`src/rtl/qpsk_despreader.sv`:
```
// QPSK despreader: PN-correlates SPREAD chips per bit, hard-decides, packs bits MSB-first.
// Optional `DESPREAD_METRIC_EN adds o_metric, the weakest |correlation| in the current byte.
module qpsk_despreader #(
   parameter int unsigned       SPREAD   = 24,
   parameter logic [SPREAD-1:0] PN_CODE  = 24'hB38E51,
   parameter int unsigned       SAMPLE_W = 16
) (
   input  logic                  i_clk,
   input  logic                  i_reset,
   input  logic [2*SAMPLE_W-1:0] i_data,
   input  logic                  i_valid_input,
   input  logic                  i_sof,
   output logic                  o_ready,
   output logic [7:0]            o_data,
   output logic                  o_valid_output,
   input  logic                  i_ready_output,
   output logic                  o_resync
`ifdef DESPREAD_METRIC_EN
   ,
   output logic [SAMPLE_W+$clog2(SPREAD)-1:0] o_metric
`endif
);

   localparam int unsigned ACC_W = SAMPLE_W + $clog2(SPREAD) + 1;
   localparam int unsigned NSYM  = SPREAD / 2;
   localparam int unsigned SYM_W = (NSYM > 1) ? $clog2(NSYM) : 1;
   localparam logic [SYM_W-1:0] LAST_SYM = SYM_W'(NSYM - 1);

   typedef enum logic [0:0] {StIdle, StRun} state_e;

   state_e                    state_q, state_d;
   logic signed [ACC_W-1:0]   acc_q;
   logic [SYM_W-1:0]          sym_cnt_q;
   logic [2:0]                bit_cnt_q;
   logic [6:0]                shift_q;

   logic                      accept, start, process, resync_d, completing, last_sym, dec_bit;
   logic [SYM_W-1:0]          sym_eff;
   logic [2:0]                bit_base;
   logic [6:0]                byte_base;
   logic [7:0]                byte_next;
   logic                      pn_i, pn_q;
   logic signed [SAMPLE_W-1:0] samp_i, samp_q;
   logic signed [ACC_W-1:0]   ext_i, ext_q, term_i, term_q, acc_base, acc_next;

   assign completing = (state_q == StRun) && (sym_cnt_q == LAST_SYM) && (bit_cnt_q == 3'd7);
   assign o_ready    = ~(o_valid_output & ~i_ready_output) | ~completing;

   always_comb begin
      state_d  = state_q;
      accept   = i_valid_input & o_ready;
      start    = accept & i_sof;
      process  = accept & (i_sof | (state_q == StRun));
      resync_d = start & (state_q == StRun) & ((sym_cnt_q != '0) | (bit_cnt_q != 3'd0));
      if (start) state_d = StRun;

      // A frame start restarts the bit and byte from scratch.
      sym_eff   = start ? '0 : sym_cnt_q;
      bit_base  = start ? 3'd0 : bit_cnt_q;
      byte_base = start ? 7'd0 : shift_q;
      acc_base  = start ? '0 : acc_q;

      samp_i   = i_data[2*SAMPLE_W-1:SAMPLE_W];
      samp_q   = i_data[SAMPLE_W-1:0];
      ext_i    = {{(ACC_W-SAMPLE_W){samp_i[SAMPLE_W-1]}}, samp_i};
      ext_q    = {{(ACC_W-SAMPLE_W){samp_q[SAMPLE_W-1]}}, samp_q};
      pn_i     = PN_CODE[{sym_eff, 1'b0}];
      pn_q     = PN_CODE[{sym_eff, 1'b1}];
      term_i   = pn_i ? -ext_i : ext_i;
      term_q   = pn_q ? -ext_q : ext_q;
      acc_next = acc_base + term_i + term_q;

      last_sym  = (sym_eff == LAST_SYM);
      dec_bit   = acc_next[ACC_W-1];
      byte_next = {byte_base, dec_bit};
   end

`ifdef DESPREAD_METRIC_EN
   logic [ACC_W-2:0] mag, min_q, min_d;
   logic signed [ACC_W-1:0] acc_abs;

   always_comb begin
      acc_abs = acc_next[ACC_W-1] ? -acc_next : acc_next;
      mag     = acc_abs[ACC_W-2:0];
      min_d   = ((bit_base == 3'd0) || (mag < min_q)) ? mag : min_q;
   end

   always_ff @(posedge i_clk) begin
      if (!i_reset) begin
         min_q    <= '0;
         o_metric <= '0;
      end else if (process && last_sym) begin
         min_q <= min_d;
         if (bit_base == 3'd7) o_metric <= min_d;
      end
   end
`endif

   always_ff @(posedge i_clk) begin
      if (!i_reset) begin
         state_q        <= StIdle;
         acc_q          <= '0;
         sym_cnt_q      <= '0;
         bit_cnt_q      <= 3'd0;
         shift_q        <= 7'd0;
         o_data         <= 8'h00;
         o_valid_output <= 1'b0;
         o_resync       <= 1'b0;
      end else begin
         state_q  <= state_d;
         o_resync <= resync_d;
         if (i_ready_output) o_valid_output <= 1'b0;
         if (process) begin
            if (last_sym) begin
               acc_q     <= '0;
               sym_cnt_q <= '0;
               bit_cnt_q <= bit_base + 3'd1;
               shift_q   <= byte_next[6:0];
               if (bit_base == 3'd7) begin
                  shift_q        <= 7'd0;
                  o_data         <= byte_next;
                  o_valid_output <= 1'b1;
               end
            end else begin
               acc_q     <= acc_next;
               sym_cnt_q <= sym_eff + SYM_W'(1);
               bit_cnt_q <= bit_base;
               shift_q   <= byte_base;
            end
         end
      end
   end

endmodule

```
`config.mk`:
```
export PLATFORM = asap7
export DESIGN_NAME = qpsk_despreader
export DESIGN_NICKNAME = d
export VERILOG_FILES = /design/src/rtl/qpsk_despreader.sv
export SDC_FILE = /design/constraint.sdc
export NUM_CORES = 1
export LEC_CHECK = 0
export BUFFER_PORTS_ARGS = -buffer_cell BUFx2_ASAP7_75t_R
export CAP_MARGIN = 0
export CORE_ASPECT_RATIO = 1.5
export CORE_MARGIN = 1
export CORE_UTILIZATION = 25
export CORNER = WC
export DETAILED_ROUTE_END_ITERATION = 10
export GPL_TIMING_DRIVEN = 0
export PLACE_DENSITY_LB_ADDON = 0.2
export SYNTH_ARGS = -nofsm -noshare
export SYNTH_HDL_FRONTEND = slang
export SYNTH_SLANG_ARGS = --single-unit
export TNS_END_PERCENT = 10
```
`constraint.sdc`:
```
# times in ps, capacitances in fF
create_clock -name i_clk -period 1150 [get_ports i_clk]
set_input_delay 230 -clock i_clk [delete_from_list [all_inputs] [get_ports i_clk]]
set_output_delay 230 -clock i_clk [all_outputs]
set_load 1 [all_outputs]
```
### Word level (Yosys, flattened, before mapping)

Memory sizes are Yosys's and may differ from the RTL's.
Index checks and enable logic that the tools add are counted.

| cells by class | value |
|---|---|
| $add $sub $neg | 6 |
| multipliers | 0 |
| div/mod/pow operators | 0 |
| $lt $le $gt $ge | 2 |
| eq/ne operators | 4 |
| shifts and indexed selects | 0 |
| mux-type cells | 17 |
| bitwise operators | 12 |
| reductions and logical operators | 5 |

Operator list:

| kind | number |
|---|---|
| 2-to-1 mux 22 bit | 4 |
| adder 22 bit | 2 |
| negator 16 -> 22 bit | 2 |
| 2-to-1 mux 7 bit | 3 |
| less-than comparator 5 x 6 -> 1 bit, second input constant | 2 |
| == test 4 bit, second input constant | 2 |
| 2-to-1 mux 4 bit | 2 |
| AND 1 bit | 6 |
| == test 3 bit, second input constant | 2 |
| 2-to-1 mux 1 bit | 6 |
| 2-to-1 mux 3 bit | 2 |
| adder 4 x 1 -> 4 bit, second input constant | 1 |
| nonzero test 4 bit | 1 |
| adder 3 x 1 -> 3 bit, second input constant | 1 |
| inverter 1 bit | 3 |
| OR 1 bit | 3 |
| AND reduction 3 bit | 1 |
| nonzero test 3 bit | 1 |
| logical AND 1 bit | 2 |

| storage, ports and cells | value |
|---|---|
| bits in registers | 47 |
| latch bits | 0 |
| memory bits (writable) | 0 |
| memory bits (read-only) | 32 |
| output and inout port bits | 11 |
| logic and storage cells | 56 |
| memories | 2 |

Memories:

| memory | words | width | rd ports | clocked after memory_dff | write ports | RTL line | source |
|---|---|---|---|---|---|---|---|
| (name not given) | 16 | 1 | 1 | 0 | 0 | 68 | `pn_q = PN_CODE[{sym_eff, 1'b1}];` |
| (name not given) | 16 | 1 | 1 | 0 | 0 | 67 | `pn_i = PN_CODE[{sym_eff, 1'b0}];` |

### Depth between registers and ports, before layout

Gate-level depths: netlist of the first run.

| depth | value |
|---|---|
| depth after elaboration | 15 |
| mapped depth | 21 |

### Least setup slack after synthesis of the first run

No wires, ideal clock.

| timing path | value |
|---|---|
| path type | input port to flip-flop |
| start point | in i_ready_output |
| end point | reg acc_q[18] |
| setup time | 27.6 ps |
| data arrival time | 1161.0 ps |
| data required time | 1122.4 ps |
| path slack | -38.6 ps |
| stages on the path | 18 |
| buffers on the path | 3 |
| cell sequence | OR4x1 > OAI21x1 > BUFx2 > AND3x1 > BUFx2 > OA21x2 > XNOR2x2 > FAx1 > OR2x2 > OA211x2 > OA211x2 > OA31x2 > OA31x2 > OA211x2 > AO21x1 > XOR2x2 > AO32x1 > BUFx2 |

| on the way | value |
|---|---|
| longest elaborated chain between the ends | 13 |
| elaborated cells on any way between the ends | 19 |
| those cells by class | add/sub (2); eq/ne (1); mux (7); bitwise (7); memory (2) |

RTL lines:

| element | RTL line | source |
|---|---|---|
| start: declaration | 16 | `input logic i_ready_output,` |
| inverter 1 bit * | 47 | `assign o_ready = ~(o_valid_output & ~i_ready_output) \| ~completing;` |
| AND 1 bit * | 47 |  |
| inverter 1 bit * | 47 |  |
| OR 1 bit * | 47 |  |
| AND 1 bit * | 51 | `accept = i_valid_input & o_ready;` |
| AND 1 bit | 52 | `start = accept & i_sof;` |
| 2-to-1 mux 4 bit | 58 | `sym_eff = start ? '0 : sym_cnt_q;` |
| memory (16 x 1 bit) | - |  |
| 2-to-1 mux 1 bit (implied by the code) | 67 |  |
| 2-to-1 mux 22 bit | 69 | `term_i = pn_i ? -ext_i : ext_i;` |
| adder 22 bit (2 in a row) | 71 | `acc_next = acc_base + term_i + term_q;` |
| 2-to-1 mux 22 bit | 114 | `if (last_sym) begin` |
| end signal: assignment | 125 | `acc_q <= acc_next;` |
| end: declaration | 32 | `logic signed [ACC_W-1:0] acc_q;` |

Mark *: on every way between the ends. The rest lies on a longest branch, timed or not. The select of a mux whose other input is x is not followed.
A chain may end at the register's enable or synchronous reset.

### Final worst setup path of the first run

| timing path | value |
|---|---|
| start point | in i_data[1] |
| end point | reg shift_q[0] |

| on the way | value |
|---|---|
| longest elaborated chain between the ends | 5 |

RTL lines:

| element | RTL line | source |
|---|---|---|
| start: declaration | 10 | `input logic [2*SAMPLE_W-1:0] i_data,` |
| negator 16 -> 22 bit | 70 | `term_q = pn_q ? -ext_q : ext_q;` |
| 2-to-1 mux 22 bit * | 70 |  |
| adder 22 bit * | 71 |  |
| 2-to-1 mux 7 bit * | 119 | `if (bit_base == 3'd7) begin` |
| 2-to-1 mux 7 bit * | 114 |  |
| end signal: assignment | 118 | `shift_q <= byte_next[6:0];` |
| end signal: assignment | 128 | `shift_q <= byte_base;` |
| end: declaration | 35 | `logic [6:0] shift_q;` |

Mark *: on every way between the ends. The rest lies on a longest branch, timed or not.

==> results of run 1 <==
worst max-delay path, delay by kind of cell:
family                     cells  cell delay, ps
and+or+nand+nor                9             404
AOI/OAI and AO/OA              5             249
xor gates and xnor gates       3             163
buffers and inverters          2              52
adders and majority gates      1             119
state kept, by name (all words and copies together) (netlist names):
register	flops
bit_cnt_q	3
sym_cnt_q	4
o_valid_output	1
state_q	1
shift_q	7
o_resync	1
acc_q	22
o_data	8
layout make-up:
class                   count  area (um^2)  area share
multi-input cells         406        48.10      0.6301
flip-flops and latches     47        13.71      0.1795
repair buffers             75        5.599     0.07334
well taps                 146        4.257     0.05577
inverters                  49        2.187     0.02865
plain buffers              21        1.764     0.02311
clock buffers               6       0.5832    0.007639
clock inverters             2       0.1458    0.001910
power by group:
group          internal, mW  switching, mW
Clock               0.00743         0.0129
Combinational        0.0894         0.0671
Sequential           0.0478        0.00325
per-layer routing:
layer	up-vias	part of all wire
M1	1883	-
M2	2561	0.38
M4	26	0.036
M6	0	0
M3	118	0.56
M7	-	0
M5	0	0.022
repair_timing:
item	CTS	global route
gates cloned	0	0
setup endpoints to repair	8	4
pin swaps	11	19
setup buffers	18	11
gates resized for setup	2	7
cell usage in the layout, fill, tap and decap left out, types with 4 or more instances in the layout:
cell type  instances
OR3x1             32
AOI211x1           4
NAND2x1           29
OR2x2             19
FAx1              22
AND2x2            54
BUFx2             86
OAI22x1           12
INVx1             48
AND3x1             9
BUFx3              7
XOR2x2            22
AO32x1             8
OR4x1              8
OA21x2            30
AO22x1             5
AND4x1             6
XNOR2x2           46
BUFx4              5
DFFHQNx1          47
MAJx2             13
OA211x2           11
OA22x2             4
NOR2x1            29
AO21x1            18
path summary, 6_finish.rpt:
path                start          to  slack, ps  depth (start not counted)
min reg2reg    shift_q[6]  shift_q[6]         96                          2
max             i_data[1]  shift_q[0]         11                         20
min            shift_q[6]  shift_q[6]         96                          2
max reg2reg  sym_cnt_q[2]  shift_q[0]         61                         19
kinds of logic after synthesis:
logic type / share of synthesized area
simple gates: 0.2682
compound gates: 0.1937
fa+ha+maj: 0.09430
buf+inv: 0.06124
flops: 0.2086
xor+xnor: 0.1740
through the flow:
stage                     cells  hold WS [ps]    util  TNS (ps)
after floorplan             525         90.71       -    -66.10
after global placement      717         95.42  0.2825     -1435
after detailed placement    717         95.83  0.2825     -1531
after CTS                   743         95.77  0.2908         0
after global routing        752         98.60  0.2940    -8.916
final                       752         95.85  0.2940         0
==> flow_summary.json, run 1 <==
{
  "place_congestion": 0.5335,
  "netlist_instances": 525,
  "period_needed_ps": 1139,
  "seq_area_frac_synth": 0.2086,
  "drt_iter0_drc": 87,
  "worst_slack_ps": 10.88,
  "ys_ff_latch": 47,
  "die-area_um2": 333.0,
  "drive_gt1_frac": 0.5149,
  "wl_m4_um": 52,
  "portBuffers": 46,
  "power_uw": 228.8,
  "wl_per_cell_um": 1.902,
  "maxSlewViolCount": 0,
  "worst_pin_slew_ps": 217.7,
  "crit_type": "primary input to flop",
  "synth.distinct_cells": 39,
  "die_h_um": 21.86,
  "required_ps": 1231,
  "via_per_inst": 6.101,
  "root_buffer": "BUFx4",
  "synthesis.nets": 584,
  "cap_violations": 0,
  "wl_m2_um": 540,
  "slew_headroom": 0.3198,
  "pwr_density_cell_nw_per_um2": 2997,
  "synthFlopType": "DFFHQNx1",
  "core_um2": 259.7,
  "io_pins": 48,
  "insertion_delay_ps": 85,
  "ctsHoldBuffers": 0,
  "crit_path_end_kind": "flop",
  "start_util": 0.2530,
  "ant_nets": 0,
  "grt_use_total": 0.05340,
  "tritoncts": "built",
  "slowest_delay_ps": 119,
  "drc_errors": 0,
  "status": "complete, no violations",
  "grt_overflow_total": 0,
  "placed_area_um2": 73.35,
  "cts.sinks": 47,
  "cpMaxStageDelayCell": "FAx1",
  "worstPathMaxFanout": 4,
  "fin_skew_ps": 7.136,
  "use_m3": 0.1258,
  "netlist_area_um2": 65.71,
  "fill_cells": 1236,
  "cts_made_buffers": 5,
  "period_share": 0.9905,
  "finish.instance_area_um2": 76.34,
  "synth.largest_area_cell": "DFFHQNx1",
  "ir_drop_v": 0.0005597,
  "cts.clk_slew.worst_paths_ps": 44,
  "vias": 4588,
  "leakage_nw": 887.8,
  "syn_avg_cell_area_um2": 0.1252,
  "grt_max_degree": 15,
  "grt_pass1_vias": 4636,
  "cp.arrival_ps": 1221,
  "htreeDepth": 2,
  "crit_chain": "BUFx4f, OR4x2, OR4x1, OR3x1, OR3x1, OR2x2, OR3x1, NAND2x1, XNOR2x2, FAx1, XNOR2x2, NAND2x1, AO222x2, NAND2x1, OA211x2, AO21x1, OA211x2, XNOR2x1, AO32x1, BUFx3",
  "hold_violations": 0,
  "cp-start-kind": "primary input",
  "fmaxAchievable_mhz": 877.9,
  "grt_pass1_wl_mm": 2.284,
  "antenna_cells": 0,
  "netlist.area_leader.share": 0.2086,
  "syn_to_final_growth_pct": 16.17,
  "drt_pass1_iterations": 4,
  "top_usage_layer": "M3",
  "m4_usage": 0.01115,
  "async_flop_share": 0,
  "rows": 73,
  "routed_wl_mm": 1.430,
  "ys_warn_count": 1,
  "synth.area.top_cells": "DFFHQNx1, XNOR2x2, AND2x2",
  "synth_most_common_cell": "AND2x2",
  "setup_viol": 0,
  "netlist_top_cells_count": "AND2x2, INVx1, DFFHQNx1",
  "wl_m3_um": 806,
  "clk_path_buf_depth": 2,
  "m2_usage": 0.1060,
  "post-dp-hpwl_mm": 1.192,
  "pre_cts_ws_ps": -165.3,
  "hold_path_class": "flop to flop",
  "chipWidth_um": 15.24,
  "fin_nets": 664
}
No activity file was read; power rests on OpenSTA's default activity.
==> run 2: changes to the inputs <==
--- a/config.mk
+++ b/config.mk
@@ -5,6 +5,7 @@
 export SDC_FILE = /design/constraint.sdc
 export NUM_CORES = 1
 export LEC_CHECK = 0
+export ABC_AREA = 1
 export BUFFER_PORTS_ARGS = -buffer_cell BUFx2_ASAP7_75t_R
 export CAP_MARGIN = 0
 export CORE_ASPECT_RATIO = 1.5
@@ -12,6 +13,7 @@
 export CORE_UTILIZATION = 25
 export CORNER = WC
 export DETAILED_ROUTE_END_ITERATION = 10
+export GPL_ROUTABILITY_DRIVEN = 0
 export GPL_TIMING_DRIVEN = 0
 export PLACE_DENSITY_LB_ADDON = 0.2
 export SYNTH_ARGS = -nofsm -noshare
==> run 2 against run 1 <==
  * Synthesized cell count grew 16%
  * Setup slack gained 33 ps
  * Combinational power shrank 16%
  * Via count grew 5.6%
  * Total power shrank 9.2%
  * Critical path depth grew 6
  * Area after synthesis grew 5.8%
  * Sequential share of layout area shrank 0.73 points
  * Clock skew shrank 1.3 ps
  * Largest cell class unchanged
==> flow_summary.json, run 2 <==
{
  "tritoncts": "built",
  "cpMaxStageDelayCell": "FAx1",
  "hold_path_class": "flop to flop",
  "worst_slack_ps": 44.06,
  "p_sw_uw": 80.03,
  "ctsHoldBuffers": 0,
  "grt_pass1_wl_mm": 2.489,
  "synth.distinct_cells": 32,
  "cp-start-kind": "primary input",
  "leakage_nw": 889.1,
  "switching_share": 0.3852,
  "grt_overflow_total": 0,
  "ir_drop_v": 0.0007159,
  "insertion_delay_ps": 88,
  "fin_nets": 738,
  "root_buffer": "BUFx4",
  "die-area_um2": 350.1,
  "fin_skew_ps": 5.832,
  "cts_made_buffers": 5,
  "via_per_inst": 5.839,
  "slew_headroom": 0.3384,
  "final_common_cell": "INVx1",
  "ant_nets": 0,
  "placed_area_um2": 77.32,
  "final_cell_mix": "INVx1, BUFx2, NOR2x1",
  "syn_to_final_growth_pct": 14.62,
  "maxSlewViolCount": 0,
  "worstPathMaxFanout": 10,
  "ys_warn_count": 1,
  "crit_start": "i_ready_output",
  "synthesis.nets": 669,
  "wl_per_cell_um": 1.923,
  "cts.sinks": 47,
  "ys_ff_latch": 47,
  "drt_iter0_drc": 79,
  "chipWidth_um": 15.62,
  "pwr-share-comb": 0.633,
  "crit_path_end_kind": "flop",
  "die_h_um": 22.42,
  "synth_most_common_cell": "INVx1",
  "synth.area.top_cells": "DFFHQNx1, XOR2x2, NOR2x1",
  "hold_depth": 2,
  "grt_pass1_vias": 4913,
  "netlist_area_um2": 69.52,
  "grt_max_degree": 16,
  "start_util": 0.2533,
  "top_regs": "acc_q x22, o_data x8, shift_q x7",
  "clock_power_share": 0.137,
  "pwr_density_cell_nw_per_um2": 2608,
  "antenna_cells": 0,
  "internal_power_uw": 126.9,
  "grt_use_total": 0.05719,
  "clk_path_buf_depth": 2,
  "synth.largest_area_cell": "DFFHQNx1",
  "synthFlopType": "DFFHQNx1",
  "drc_errors": 0,
  "finish.instance_area_um2": 79.68,
  "r2r_start": "sym_cnt_q[1]",
  "period_needed_ps": 1106,
  "portBuffers": 47,
  "p_seq_frac": 0.230,
  "fmaxAchievable_mhz": 904.2,
  "netlist.area_leader.share": 0.1971,
  "seq_area_frac_synth": 0.1971,
  "ff_latch_area_um2": 13.72,
  "netlist_instances": 610,
  "period_share": 0.9617,
  "setup_viol": 0,
  "status": "complete, no violations",
  "cp.arrival_ps": 1169,
  "worstRegToRegCells": 25,
  "largest_register_ffs": 22,
  "fill_cells": 1403,
  "crit_top_cell": "NOR2x1",
  "max_flop_register": "acc_q",
  "syn_avg_cell_area_um2": 0.1140,
  "slowest_delay_ps": 95,
  "hold_violations": 0,
  "drive_gt1_frac": 0.3618,
  "async_flop_share": 0,
  "required_ps": 1213,
  "hp-start": "o_data[3]",
  "vias": 4846,
  "drt_pass1_iterations": 2,
  "crit_type": "primary input to flop",
  "cts.clk_slew.worst_paths_ps": 45,
  "routed_wl_mm": 1.596,
  "rows": 75,
  "pre_cts_ws_ps": -127.7,
  "core_um2": 274.5,
  "netlist_top_cells_count": "INVx1, NOR2x1, AND2x2",
  "multi_input_area_um2": 50.30,
  "htreeDepth": 2,
  "post-dp-hpwl_mm": 1.311,
  "io_pins": 48,
  "worst_pin_slew_ps": 211.7,
  "cap_violations": 0
}
[run 2: changes by cell type in the layout (fill, tap and decap cells not counted), moves of 12 or more]
cell,change
INVx1,+46
NOR2x1,+44
XNOR2x2,-31
AO21x1,+25
NAND2x1,+24
OR3x1,-24
AOI21x1,+22
OAI21x1,+20
XOR2x2,+20
OR2x2,-18
OAI22x1,-12
[run 2: cell type report]
type / instances / area share
Buffer: 17 / 0.01647
Clock buffer: 7 / 0.01281
Clock inverter: 1 / 0.001464
Inverter: 96 / 0.05361
Multi-Input combinational cell: 450 / 0.6313
Sequential cell: 47 / 0.1722
Tap cell: 150 / 0.05489
Timing Repair Buffer: 62 / 0.05727
[run 2: final timing paths]
kind,end,slack [ps]
worst max-delay path,acc_q[21],44
worst min-delay path,o_data[3],95
worst max register to register,acc_q[21],68
worst min register to register,o_data[3],95
[run 2: layer usage]
layer	up-vias	global-route usage	share of wire	routed length, um
M1	2027	-	-	-
M2	2676	0.1162	0.39	620
M3	122	0.1313	0.55	878
M4	21	0.01010	0.036	58
M5	0	0.01673	0.024	39
M6	0	0	0	0
M7	-	0	0	0
[run 2: what timing repair did]
item | 4_1_cts | 5_1_grt
hold endpoints to repair | 0 | 0
setup endpoints to repair | 4 | 4
setup buffers | 5 | 10
cloned | 0 | 0
pin swaps | 2 | 5
gates resized for setup | 1 | 4
[run 2: per-stage QoR]
step	TNS [ps]	hold WS, ps	std cells	utilization	power, mW
global placement	-990.2	95.22	807	0.2817	0.1791
detailed placement	-977.4	95.74	807	0.2817	0.1793
CTS	0	95.86	820	0.2873	0.2080
global route	-0.6305	98.38	830	0.2903	0.2176
finish	0	94.81	830	0.2903	0.2078
floorplan	0	98.06	610	-	0.1651
[run 2: cell families after synthesis]
logic type | Yosys count | share of synthesized area
buf+inv | 113 | 0.07928
fa+ha+maj | 26 | 0.07215
xor+xnor | 57 | 0.1315
flops | 47 | 0.1971
simple gates | 226 | 0.3029
compound gates | 141 | 0.2171
[run 2: power groups by stage]
stage	Clock [mW]	Combinational [mW]	Sequential [mW]
2_1_floorplan	0	0.116	0.0493
3_3_place_gp	0	0.130	0.0495
3_5_place_dp	0	0.130	0.0495
4_1_cts	0.0292	0.131	0.0478
5_1_grt	0.0303	0.139	0.0480
6_report	0.0285	0.132	0.0477
[run 2: critical path, delay by kind of cell]
kind	cells	cell delay [ps]
compound gates	8	257
xor+xnor	1	56
fa+ha+maj	2	131
buf+inv	6	179
simple gates	9	308
==> run 3: changes to the inputs <==
--- a/config.mk
+++ b/config.mk
@@ -14,7 +14,6 @@
 export CORNER = WC
 export DETAILED_ROUTE_END_ITERATION = 10
 export GPL_ROUTABILITY_DRIVEN = 0
-export GPL_TIMING_DRIVEN = 0
 export PLACE_DENSITY_LB_ADDON = 0.2
 export SYNTH_ARGS = -nofsm -noshare
 export SYNTH_HDL_FRONTEND = slang
==> run 3 against run 2 <==
  * Critical path depth down 2
  * Cell count fell by 1.9%
  * Via count increased by 0.89%
  * Non-clock buffer count shrank 16
==> flow_summary.json, run 3 (synthesized netlist as in run 2, its figures left out) <==
{
  "cts.clk_slew.worst_paths_ps": 49,
  "worstPathMaxFanout": 4,
  "via_per_inst": 6.006,
  "cp-start-kind": "primary input",
  "hp-start": "o_data[2]",
  "crit_type": "primary input to flop",
  "ctsHoldBuffers": 0,
  "fin_skew_ps": 9.049,
  "postCtsSetupBuffers": 0,
  "final_common_cell": "INVx1",
  "cap_violations": 0,
  "portBuffers": 47,
  "clk_path_buf_depth": 2,
  "fmaxAchievable_mhz": 936.4,
  "leakage_nw": 869.8,
  "drt_iter0_drc": 66,
  "start_util": 0.2533,
  "die-area_um2": 350.1,
  "pwr_density_cell_nw_per_um2": 2633,
  "pre_cts_ws_ps": -14.77,
  "vias": 4889,
  "placed_area_um2": 77.29,
  "post-dp-hpwl_mm": 1.278,
  "grt_pass1_wl_mm": 2.472,
  "drc_errors": 0,
  "period_needed_ps": 1068,
  "final_cell_mix": "INVx1, NOR2x1, BUFx2",
  "power_uw": 207.7,
  "hold_path_class": "flop to flop",
  "period_share": 0.9286,
  "worst_slack_ps": 82.10,
  "tritoncts": "built",
  "fin_nets": 722,
  "cts.sinks": 47,
  "htreeDepth": 2,
  "io_pins": 48,
  "grt_pass1_vias": 4857,
  "status": "complete, no violations",
  "die_h_um": 22.42,
  "setup_viol": 0,
  "max_flop_register": "acc_q",
  "cp.arrival_ps": 1133,
  "cts_made_buffers": 5,
  "drive_gt1_frac": 0.3449,
  "crit_path_end_kind": "flop",
  "drt_pass1_iterations": 3,
  "grt_use_total": 0.05591,
  "wl_per_cell_um": 1.928,
  "required_ps": 1215,
  "worst_pin_slew_ps": 227.3,
  "cts-resized-gates": 0,
  "insertion_delay_ps": 91,
  "root_buffer": "BUFx4",
  "ir_drop_v": 0.0005746,
  "finish.instance_area_um2": 78.88,
  "largest_register_ffs": 22,
  "r2r_start": "sym_cnt_q[1]",
  "timing.setup.tns_ps": 0,
  "crit_start": "i_ready_output",
  "hold_violations": 0,
  "routed_wl_mm": 1.569,
  "grt_max_degree": 32,
  "ant_nets": 0,
  "maxSlewViolCount": 0,
  "chipWidth_um": 15.62,
  "syn_to_final_growth_pct": 13.47,
  "slew_headroom": 0.2897,
  "rsz0062_at_grt": "no",
  "top_regs": "acc_q x22, o_data x8, shift_q x7",
  "holdWs_ps": 94.78,
  "core_um2": 274.5,
  "antenna_cells": 0,
  "rows": 75,
  "grt_overflow_total": 0
}
## run 3: cell count changes in the layout (fill, tap and decap cells not counted), sizes merged
cell,delta
INV,-1
CKINVDC,+2
BUF,-17
## run 3: final timing paths
| check | endpoint | slack, ps | cells after the start |
|---|---|---|---|
| worst min register to register | o_data[2] | 95 | 2 |
| worst max register to register | acc_q[21] | 87 | 23 |
| worst min-delay path | o_data[2] | 95 | 2 |
| worst max-delay path | acc_q[21] | 82 | 24 |
## run 3: routing by layer
layer,vias up,wire length (um),track usage
M7,-,0,0
M6,0,0,0
M5,0,27,0.01249
M4,16,68,0.01044
M3,145,852,0.1269
M2,2732,620,0.1182
M1,1996,-,-
## run 3: critical path: stages
cell,delay (ps)
BUFx2,21
NOR2x1,25
NAND3x2,32
OAI21x1,29
OAI21x1,32
NOR2x1,34
AOI21x1,40
INVx1,26
OA21x2,32
XOR2x2,53
FAx1,150
FAx1,64
INVx1,37
NOR2x1,31
OAI21x1,27
INVx1,20
AND3x1,27
OR3x1,50
AND2x2,43
AOI21x1,27
INVx1,21
AOI21x1,37
OAI21x1,22
AOI21x1,19
## run 3: where the power goes
group	total (mW)	switching [mW]	leakage (nW)	internal, mW
Clock	0.0299	0.0158	21.9	0.0141
Combinational	0.130	0.0633	725	0.0658
Sequential	0.0479	0.00249	123	0.0453
## run 3: layout make-up
class,count,area (um^2)
inverter,96,4.272
sequential,47,13.71
clock inverter,2,0.6415
tap,150,4.374
fill,1342,195.6
clock buffer,6,0.9477
multi-input combinational,450,50.30
timing repair buffer,63,4.636
## run 3: through the flow
step	cells	util
finish	814	0.2874
global route	814	0.2874
CTS	814	0.2874
detailed placement	806	0.2816
global placement	806	0.2816
floorplan	610	-
